`src/rtl/serial_adder_ctrl.sv`:
```
// Bit-serial adder sequencer: one full-adder cell is stepped over latched
// operands LSB first, and the registered sum/carry is handed back with busy/done.
//
// state | meaning
// ------+-----------------------------------------------------------
// IDLE  | waiting for start; operands are latched on an accepted start
// RUN   | one result bit per cycle, LSB first
// DONE  | result valid, done pulse; a held start restarts immediately
module serial_adder_ctrl #(
  parameter  int WIDTH = 8,
  localparam int CNT_W = $clog2(WIDTH+1)
) (
  input  logic             clk,
  input  logic             rst_n,
  input  logic             start,
  input  logic [WIDTH-1:0] A,
  input  logic [WIDTH-1:0] B,
  input  logic             Cin,
  output logic             busy,
  output logic             done,
  output logic [WIDTH-1:0] Sum,
  output logic             Carry
);

  typedef enum logic [1:0] {IDLE, RUN, DONE} state_t;

  state_t             state_q, state_d;
  logic [WIDTH-1:0]   a_sr, b_sr, r_sr, sum_q;
  logic               c_q, carry_q;
  logic [CNT_W-1:0]   cnt_q;
  logic               hs1, hc1, hc2, s_bit, c_next, last_bit, accept;

  // full adder built from two half adders and an OR
  assign hs1      = a_sr[0] ^ b_sr[0];
  assign hc1      = a_sr[0] & b_sr[0];
  assign s_bit    = hs1 ^ c_q;
  assign hc2      = hs1 & c_q;
  assign c_next   = hc1 | hc2;
  assign last_bit = (cnt_q == CNT_W'(WIDTH-1));
  assign accept   = start && (state_q == IDLE || state_q == DONE);

  always_ff @(posedge clk or negedge rst_n) begin
    if (!rst_n) state_q <= IDLE;
    else        state_q <= state_d;
  end

  always_comb begin
    state_d = state_q;
    case (state_q)
      IDLE:    if (start) state_d = RUN;
      RUN:     if (last_bit) state_d = DONE;
      DONE:    state_d = start ? RUN : IDLE;
      default: state_d = IDLE;
    endcase
  end

  always_ff @(posedge clk or negedge rst_n) begin
    if (!rst_n) begin
      a_sr    <= '0;
      b_sr    <= '0;
      r_sr    <= '0;
      c_q     <= 1'b0;
      cnt_q   <= '0;
      sum_q   <= '0;
      carry_q <= 1'b0;
    end else if (accept) begin
      a_sr  <= A;
      b_sr  <= B;
      c_q   <= Cin;
      r_sr  <= '0;
      cnt_q <= '0;
    end else if (state_q == RUN) begin
      a_sr  <= a_sr >> 1;
      b_sr  <= b_sr >> 1;
      r_sr  <= {s_bit, r_sr[WIDTH-1:1]};
      c_q   <= c_next;
      cnt_q <= cnt_q + CNT_W'(1);
      if (last_bit) begin
        sum_q   <= {s_bit, r_sr[WIDTH-1:1]};
        carry_q <= c_next;
      end
    end
  end

  assign busy  = (state_q == RUN);
  assign done  = (state_q == DONE);
  assign Sum   = sum_q;
  assign Carry = carry_q;

endmodule

```
`config.mk`:
```
export PLATFORM = asap7
export DESIGN_NAME = serial_adder_ctrl
export DESIGN_NICKNAME = d
export VERILOG_FILES = /design/src/rtl/serial_adder_ctrl.sv
export SDC_FILE = /design/constraint.sdc
export NUM_CORES = 1
export LEC_CHECK = 0
export BUFFER_PORTS_ARGS = -buffer_cell BUFx2_ASAP7_75t_R
export CAP_MARGIN = 25
export CORE_ASPECT_RATIO = 1.25
export CORE_MARGIN = 1
export CORE_UTILIZATION = 52
export CORNER = BC
export CTS_BUF_LIST = BUFx16f_ASAP7_75t_R
export DETAILED_ROUTE_END_ITERATION = 12
export PLACE_DENSITY_LB_ADDON = 0.05
export SYNTH_ARGS = -nofsm -noshare
export SYNTH_HDL_FRONTEND = slang
export SYNTH_SLANG_ARGS = --single-unit
```
`constraint.sdc`:
```
# times in ps, capacitances in fF
create_clock -name clk -period 160 [get_ports clk]
set_input_delay 40 -clock clk [delete_from_list [all_inputs] [get_ports clk]]
set_output_delay 40 -clock clk [all_outputs]
set_load 2 [all_outputs]
```
* Word-level counts from Yosys, hierarchy flattened
Cells that the tools add are included.
** Storage, ports and cells
- Register bits after elaboration :: 40
- Output and inout port bits :: 11
- Word-level logic and storage cells :: 40
** Operators by class
- $add $sub $neg :: 1
- Equal/unequal tests :: 5
- Muxes and demuxes :: 14
- Bitwise gates (word level) :: 6
- Reductions and logical operators :: 6
** Operator list (number)
- two-way mux 8 bit :: 6
- two-way mux 4 bit :: 2
- case mux 2 bit (3 select lines) :: 1
- adder 4 x 1 -> 4 bit (second input constant) :: 1
- == test 4 x 3 -> 1 bit (second input constant) :: 1
- two-way mux 2 bit :: 2
- two-way mux 1 bit :: 3
- AND reduction 3 bit :: 1
- AND 1 bit :: 2
- == test 2 x 1 -> 1 bit (second input constant) :: 1
- == test 2 bit (second input constant) :: 1
- logical NOT 2 bit :: 1
- != test 2 x 1 -> 1 bit (second input constant) :: 1
- != test 2 bit (second input constant) :: 1
- AND reduction 2 bit :: 1
- nonzero test 2 bit :: 1
- bitwise XOR 1 bit :: 2
- logical AND 1 bit :: 1
- logical OR 1 bit :: 1
- NOT 1 bit :: 1
- OR 1 bit :: 1

* Longest topological paths before layout
Gate-level depths: netlist of the first run.
- Depth after elaboration :: 5
- Mapped depth :: 5
- Gate-level depth less buffers :: 5

* Worst setup path before layout of the first run
Ideal clock, no wire load.
- Path kind :: register to output
- Start point :: register state_q[0]
- End point :: output port done
- Arrival time :: 123.9 ps
- Path slack :: -3.9 ps
- Stages on the path, launching flop included :: 4
- Buffers on the path :: 2
- Cells stage by stage :: DFFASRHQNx1 > BUFx2 > BUFx2 > AND2x2
** On the way
- Word-level cells in the longest chain between the ends :: 1
** RTL lines
- start, declared :: RTL line 27 : state_t state_q, state_d;
- start signal, assigned :: RTL line 44 : else state_q <= state_d;
- == test 2 bit :: RTL line 86 : assign done = (state_q == DONE);
- end, declared :: RTL line 20 : output logic done,
Every way passes these cells.

* Worst setup path after layout of the first run
Ends and elaborated chain as after synthesis.

==> results.toml, run 1 <==
[timing]
maxSlewViolCount = 0
slew_headroom = 0.595
fin_ws_ps = -9.45
fin_worst_skew_ps = 1.84
max_slew.worst_pin.slew_ps = 130
fin_crit_sh = 1.06
setup_viol = 2
hold_viol_final = 0
max_freq_ghz = 5.90
min_period_ps = 169
rsz0062_at_grt = "true"

[power]
power_uw = 2280
p_leak_uw = 0.0176
vdd_ir_drop_max_mv = 11.4
cellPowerDensity_mw_per_mm2 = 60700

[clocking]
cts_tree = "built"
clockRootBuffer = "BUFx16f"
htreeDepth = 2
cts_max_path_buffers = 2
cts_hold_buf = 0
clk_pin_slew_ps = 8
clk_latency_ps = 31
cts_sinks = 39
cts_buffers = 5

[critical_path]
r2r_slack_ps = 3
critical_path.cell_chain = "BUFx3, BUFx6f, AND2x4, BUFx6f"
required_ps = 120
arrival_ps = 129
critPathTopFamily = "buffers and inverters"
end_kind = "output port"
slowest_stage = "DFFASRHQNx1"
cp_common_cell = "BUFx6f"
start_kind = "flop"
cp_max_fo = 4
startpoint = "state_q[0]"
path_class = "reg -> out"
critPathMaxStageDelay_ps = 42
critPathBufInv = 3
r2r_start = "state_q[0]"

[global_routing]
grt_overflow_total = 0
grt_usage = 0.0762
grt_max_degree = 40
grt_pass1_vias = 1887
grt_pass1_wl_um = 862

[route]
first_pass_iters = 3
drc = 0
finalWirelength_um = 552
vias_per_cell = 6.24
drt_iter0_drc = 45
antenna_left = 0
wl_per_cell_um = 1.68
num_vias = 2053

[synthesis]
synth.distinct_cells = 23
syn-instance-count = 186
synth_seq_cells = 39
synth_area_per_cell_um2 = 0.154
synth-seq-area-share = 0.516
synth_warnings = 1
syn_area_um2 = 28.7

[placement]
portBuffers = 30
placed_cell_area_um2 = 34.2
gp_congestion = 0.510
place_inst = 311
dp_hpwl_um = 364

[die]
pin_count = 31
die_area_um2 = 89.0
die_h_um = 10.3
fp.coreArea_um2 = 53.4
start_util = 0.537
rows = 30
die-width_um = 8.64

[job]
max-cap-violations = 0

[worst_hold_path]
hp-class = "in -> reg"
hp-start = "A[7]"

[layout]
fin_area_um2 = 37.6
syn2layout_area_growth_pct = 31.0
mostFrequentLayoutCell = "INVx1"
drive_gt1_frac = 0.353
antenna_cells = 0
most-common-layout-cells = "40 x INVx1, 39 x DFFASRHQNx1, 39 x TIEHIx1, 29 x BUFx2, 17 x AND3x1"
fin_nets = 290
fin_cells = 329

[run_status]
status = "complete, but fails checks"
violations = "setup timing"
through the flow:
step / utilization / hold slack, ps / setup TNS (ps) / setup WS, ps
finish: 0.704 / 24.4 / -14.7 / -9.45
global route: 0.704 / 24.2 / -19.6 / -11.5
CTS: 0.692 / 24.0 / -82.0 / -11.9
detailed placement: 0.640 / 46.8 / 0 / 1.35
global placement: 0.640 / 46.0 / 0 / 1.20
floorplan: - / 23.1 / -13.2 / -1.59
what timing repair did:
action,CTS,global route
setup buffers,5,4
gates resized for setup,12,7
cloned,2,2
pin swaps,1,1
endpoints found under the setup margin,5,23
metal layers:
layer,global-route usage,up-vias,wire length (µm)
M1,-,778,-
M2,0.161,1131,199
M3,0.154,118,273
M4,0.0260,26,55
M5,0.0334,0,24
M6,0,0,0
M7,0,-,0
area by class of cell:
type | count | area [µm²]
Clock inverter | 2 | 0.117
Fill cell | 273 | 15.8
Sequential cell | 39 | 14.8
Inverter | 41 | 1.87
Tap cell | 60 | 1.75
Clock buffer | 5 | 1.60
Multi-Input combinational cell | 94 | 11.5
Tie cell | 39 | 1.71
Timing Repair Buffer | 49 | 4.27
cell usage after synthesis (all sizes together):
master	n	area (µm²)
AO221	8	1.28
NAND2	1	0.146
INV	41	1.85
AO32	9	1.05
AND2	4	0.350
BUF	14	1.12
OA21	10	1.02
FA	1	0.204
DFFASRHQN	39	14.8
AO31	9	2.10
AND5	1	0.117
OR5	9	1.05
OR3	9	0.787
NOR2	1	0.0875
AO21	10	0.875
OA31	1	0.219
AND3	17	1.49
TIEHI	1	0.0437
OR2	1	0.0875
state kept, by name (all words and copies together), names as in the netlist:
| signal | count |
|---|---|
| cnt_q | 4 |
| a_sr | 8 |
| c_q | 1 |
| Carry | 1 |
| b_sr | 8 |
| r_sr | 7 |
| state_q | 2 |
| Sum | 8 |
kinds of logic after synthesis:
group           Yosys count  synth area share
buf+inv                  55             0.104
compound gates           47             0.228
simple gates             43             0.143
flops                    39             0.516
fa+ha+maj                 1           0.00712
other cells               1           0.00153
worst register-to-register path, delay by kind of cell (launching register included):
kind	cells	stage delay, ps
compound gates	2	47
buf+inv	2	35
flops	1	42
simple gates	1	20
power by group:
group,switching [µW],internal (µW)
logic,549,593
clock network,145,288
registers,70.5,634
total,764,1510
worst paths after layout:
path                           end  depth (start not counted)
setup / recovery              done                          4
hold / removal             a_sr[7]                          2
setup reg to reg               c_q                          5
hold reg to reg            b_sr[7]                          2
max in group asynchronous  b_sr[6]                          1
min in group asynchronous   Sum[0]                          1
No activity file was read; power rests on OpenSTA's default activity.
==> run 2, diff against run 1 <==
--- a/config.mk
+++ b/config.mk
@@ -5,14 +5,14 @@
 export SDC_FILE = /design/constraint.sdc
 export NUM_CORES = 1
 export LEC_CHECK = 0
-export BUFFER_PORTS_ARGS = -buffer_cell BUFx2_ASAP7_75t_R
 export CAP_MARGIN = 25
 export CORE_ASPECT_RATIO = 1.25
 export CORE_MARGIN = 1
-export CORE_UTILIZATION = 52
+export CORE_UTILIZATION = 55
 export CORNER = BC
 export CTS_BUF_LIST = BUFx16f_ASAP7_75t_R
 export DETAILED_ROUTE_END_ITERATION = 12
+export DONT_BUFFER_PORTS = 1
 export PLACE_DENSITY_LB_ADDON = 0.05
 export SYNTH_ARGS = -nofsm -noshare
 export SYNTH_HDL_FRONTEND = slang
==> results.toml, run 2 (synthesized netlist as in run 1, its figures left out) <==
[layout]
syn2layout_area_growth_pct = 21.3
fin_cells = 295
multi_input_area_um2 = 11.3
most-common-layout-cells = "41 x INVx1, 39 x DFFASRHQNx1, 39 x TIEHIx1, 17 x AND3x1, 13 x BUFx3"
mostFrequentLayoutCell = "INVx1"
fin_nets = 257
fill_cells = 254
drive_gt1_frac = 0.262
antenna_cells = 0
register_area_um2 = 14.8

[route]
drt_iter0_drc = 26
num_vias = 1960
wl_per_cell_um = 1.97
vias_per_cell = 6.64
finalWirelength_um = 581
drc = 0
antenna_left = 0
first_pass_iters = 3

[clocking]
cts_tree = "built"
htreeDepth = 2
cts_sinks = 39
clockRootBuffer = "BUFx16f"
clk_pin_slew_ps = 9
cts_buffers = 5
cts_max_path_buffers = 2
clk_latency_ps = 32

[timing]
setup_viol = 3
setup-tns-final_ps = -11.3
fin_worst_skew_ps = 2.36
min_period_ps = 165
rsz0062_at_grt = "true"
fin_crit_sh = 1.03
maxSlewViolCount = 0
slew_headroom = 0.603
fin_ws_ps = -4.92
max_freq_ghz = 6.06
max_slew.worst_pin.slew_ps = 127
hold_viol_final = 0

[global_routing]
grt_usage = 0.0897
grt_max_degree = 40
grt_pass1_wl_um = 927
grt_overflow_total = 0
grt_pass1_vias = 1914

[worst_hold_path]
hp-class = "in -> reg"
hp-start = "B[7]"

[die]
die_h_um = 10.1
start_util = 0.570
fp.coreArea_um2 = 50.3
rows = 29
die_area_um2 = 85.2
die-width_um = 8.46
pin_count = 31

[critical_path]
startpoint = "state_q[0]"
end_kind = "output port"
worst_r2r_path_depth = 5
r2r_start = "state_q[0]"
cp-endpoint = "busy"
arrival_ps = 125
r2r-end = "cnt_q[1]"
cp_max_fo = 4
path_class = "reg -> out"
r2r_slack_ps = -2
required_ps = 120
start_kind = "flop"

[run_status]
status = "complete, but fails checks"
violations = "setup timing"

[power]
vdd_ir_drop_max_mv = 13.2
p_leak_uw = 0.0157
power_uw = 2180
cellPowerDensity_mw_per_mm2 = 62600

[placement]
portBuffers = 0
place_inst = 276
dp_hpwl_um = 376
gp_congestion = 0.517

[job]
max-cap-violations = 0
-- run 2: changes by cell type in the layout (fill, tap and decap cells not counted) --
cell / previous run / this run
BUFx2: 29 / 2
BUFx6f: 7 / 3
INVx2: 0 / 2
INVx3: 2 / 0
OA21x2: 13 / 11
INVx1: 40 / 41
-- run 2: layout make-up --
cell class              instances  share of cell area
inverters                      41              0.0533
flip-flops and latches         39               0.425
well taps                      58              0.0487
repair buffers                 18              0.0495
clock inverters                 3             0.00419
tie cells                      39              0.0491
clock buffers                   5              0.0461
multi-input cells              92               0.324
-- run 2: per-layer routing --
metal	GRT usage	share of wire	wire [µm]
M7	0	0	0
M6	0	0	0
M5	0.0262	0.036	21
M4	0.0331	0.11	62
M3	0.191	0.52	301
M2	0.188	0.34	196
-- run 2: report_power, final --
group,internal [µW],switching (µW),total [µW]
Combinational,507,522,1030
Clock,289,150,439
Sequential,633,75.7,709
Total,1430,748,2180
-- run 2: worst min path at each step --
stage / cells past startpoint / slack (ps) / to
after detailed placement: 0 / 24 / Sum[2]
after global placement: 0 / 24 / Sum[0]
final: 1 / 12 / b_sr[7]
after floorplan: 0 / 23 / Carry
after global routing: 1 / 11 / b_sr[7]
after CTS: 1 / 12 / a_sr[7]
-- run 2: what timing repair did --
| action | CTS | global route |
|---|---|---|
| setup endpoints to repair | 11 | 20 |
| hold buffers | 1 | 0 |
| setup buffers | 8 | 0 |
| gates resized for setup | 5 | 0 |
| cloned | 1 | 1 |
| endpoints found under the hold margin | 39 | 0 |
-- run 2: critical path, stage by stage, from the launching register on --
cell	delay, ps
DFFASRHQNx1	51
INVx2	13
BUFx6f	14
AND2x4	14
-- run 2: metrics by stage --
stage               setup slack [ps]  hold WS, ps  cell area [µm²]   util
global route                   -8.82         11.2             34.8  0.691
CTS                            -4.06         11.8             34.7  0.689
global placement                2.74         23.9             31.7  0.630
floorplan                      -1.59         23.1             30.3      -
finish                         -4.92         11.7             34.8  0.691
detailed placement            -0.568         23.9             31.7  0.630
==> run 3, diff against run 2 <==
--- a/config.mk
+++ b/config.mk
@@ -17,3 +17,4 @@
 export SYNTH_ARGS = -nofsm -noshare
 export SYNTH_HDL_FRONTEND = slang
 export SYNTH_SLANG_ARGS = --single-unit
+export TNS_END_PERCENT = 5
==> results.toml, run 3 (synthesized netlist as in run 1, its figures left out) <==
[timing]
rsz0062_at_grt = "true"
max_freq_ghz = 6.07
min_period_ps = 165
slew_headroom = 0.593
fin_worst_skew_ps = 2.74
setup-tns-final_ps = -8.69
setup_viol = 2
fin_ws_ps = -4.66
max_slew.worst_pin.slew_ps = 130
maxSlewViolCount = 0
hold_viol_final = 0
fin_crit_sh = 1.03

[critical_path]
critPathMaxStageDelay_ps = 55
critPathBufInv = 2
required_ps = 120
critical_path.cell_chain = "INVx4, BUFx6f, AND2x4"
slowest_stage = "DFFASRHQNx1"
path_class = "reg -> out"
arrival_ps = 125
cp_max_fo = 3
critPathTopFamily = "flip-flops"
start_kind = "flop"
end_kind = "output port"

[route]
vias_per_cell = 6.59
first_pass_iters = 4
antenna_left = 0
wl_per_cell_um = 1.95
drc = 0
drt_iter0_drc = 33
finalWirelength_um = 568
num_vias = 1923

[layout]
antenna_cells = 0
fin_cells = 292
most-common-layout-cells = "39 x DFFASRHQNx1, 39 x TIEHIx1, 39 x INVx1, 16 x AND3x1, 11 x BUFx3"
drive_gt1_frac = 0.265
utilization = 0.691
fin_area_um2 = 34.8
syn2layout_area_growth_pct = 21.3
fin_nets = 254

[clocking]
cts_sinks = 39
cts_max_path_buffers = 2
cts_tree = "built"
clk_latency_ps = 33
cts_buffers = 5
clk_pin_slew_ps = 8
htreeDepth = 2
clockRootBuffer = "BUFx16f"

[power]
p_leak_uw = 0.0159
vdd_ir_drop_max_mv = 11.7
cellPowerDensity_mw_per_mm2 = 62700
power_uw = 2180

[global_routing]
grtUsagem2 = 0.196
grtUsagem4 = 0.0296
busiest_layer = "M2"
grt_overflow_total = 0
grt_max_degree = 40
grt_usage = 0.0886
grtUsagem3 = 0.180
grt_pass1_wl_um = 925
grt_pass1_vias = 1845

[placement]
placed_cell_area_um2 = 31.7
portBuffers = 0
dp_hpwl_um = 369
gp_congestion = 0.521
place_inst = 276

[die]
fp.coreArea_um2 = 50.3
die_h_um = 10.1
pin_count = 31
die_area_um2 = 85.2
die-width_um = 8.46
start_util = 0.570
rows = 29

[run_status]
violations = "setup timing"
status = "complete, but fails checks"

[job]
max-cap-violations = 0

[worst_hold_path]
hp-class = "in -> reg"
==> run 3: layout make-up <==
cell class | instances | area, µm²
tap | 58 | 1.69
inverter | 41 | 1.85
tie | 39 | 1.71
clock inverter | 3 | 0.190
fill | 263 | 15.5
multi-input combinational | 91 | 11.3
sequential | 39 | 14.8
clock buffer | 5 | 1.60
timing repair buffer | 16 | 1.62
==> run 3: where the power goes <==
part | internal (µW) | leakage, µW | switching (µW) | total (µW)
Sequential | 633 | 0.00448 | 73.3 | 706
Clock | 291 | 0.00174 | 159 | 450
Combinational | 505 | 0.00964 | 519 | 1020
==> run 3: through the flow <==
stage	setup WS, ps	hold slack [ps]
final	-4.66	12.3
after global placement	2.67	23.9
after detailed placement	-0.184	23.9
after CTS	-3.46	12.6
after global routing	-7.83	11.0
after floorplan	-3.18	23.1
==> run 3: what timing repair did <==
action                                 4_1_cts  5_1_grt
setup endpoints to repair                   11       19
endpoints found under the hold margin       39        0
setup buffers                                6        0
hold buffers                                 1        0
cloned                                       1        0
pin swaps                                    6        5
gates resized for setup                      6        4
==> run 3: routing by layer <==
metal | wire (µm) | vias to the layer above
M7 | 0 | -
M6 | 0 | 0
M5 | 21 | 0
M4 | 62 | 21
M3 | 291 | 134
M2 | 193 | 1067
M1 | - | 701
==> run 3: worst paths after layout <==
path / slack, ps / from / endpoint / cells past startpoint
hold / removal: 12 / A[7] / a_sr[7] / 1
setup / recovery: -5 / state_q[1] / done / 3
max in group asynchronous: 101 / rst_n / cnt_q[3] / 1
hold reg to reg: 47 / a_sr[7] / a_sr[7] / 2
setup reg to reg: 3 / state_q[1] / b_sr[0] / 4
min in group asynchronous: 28 / rst_n / Sum[6] / 1
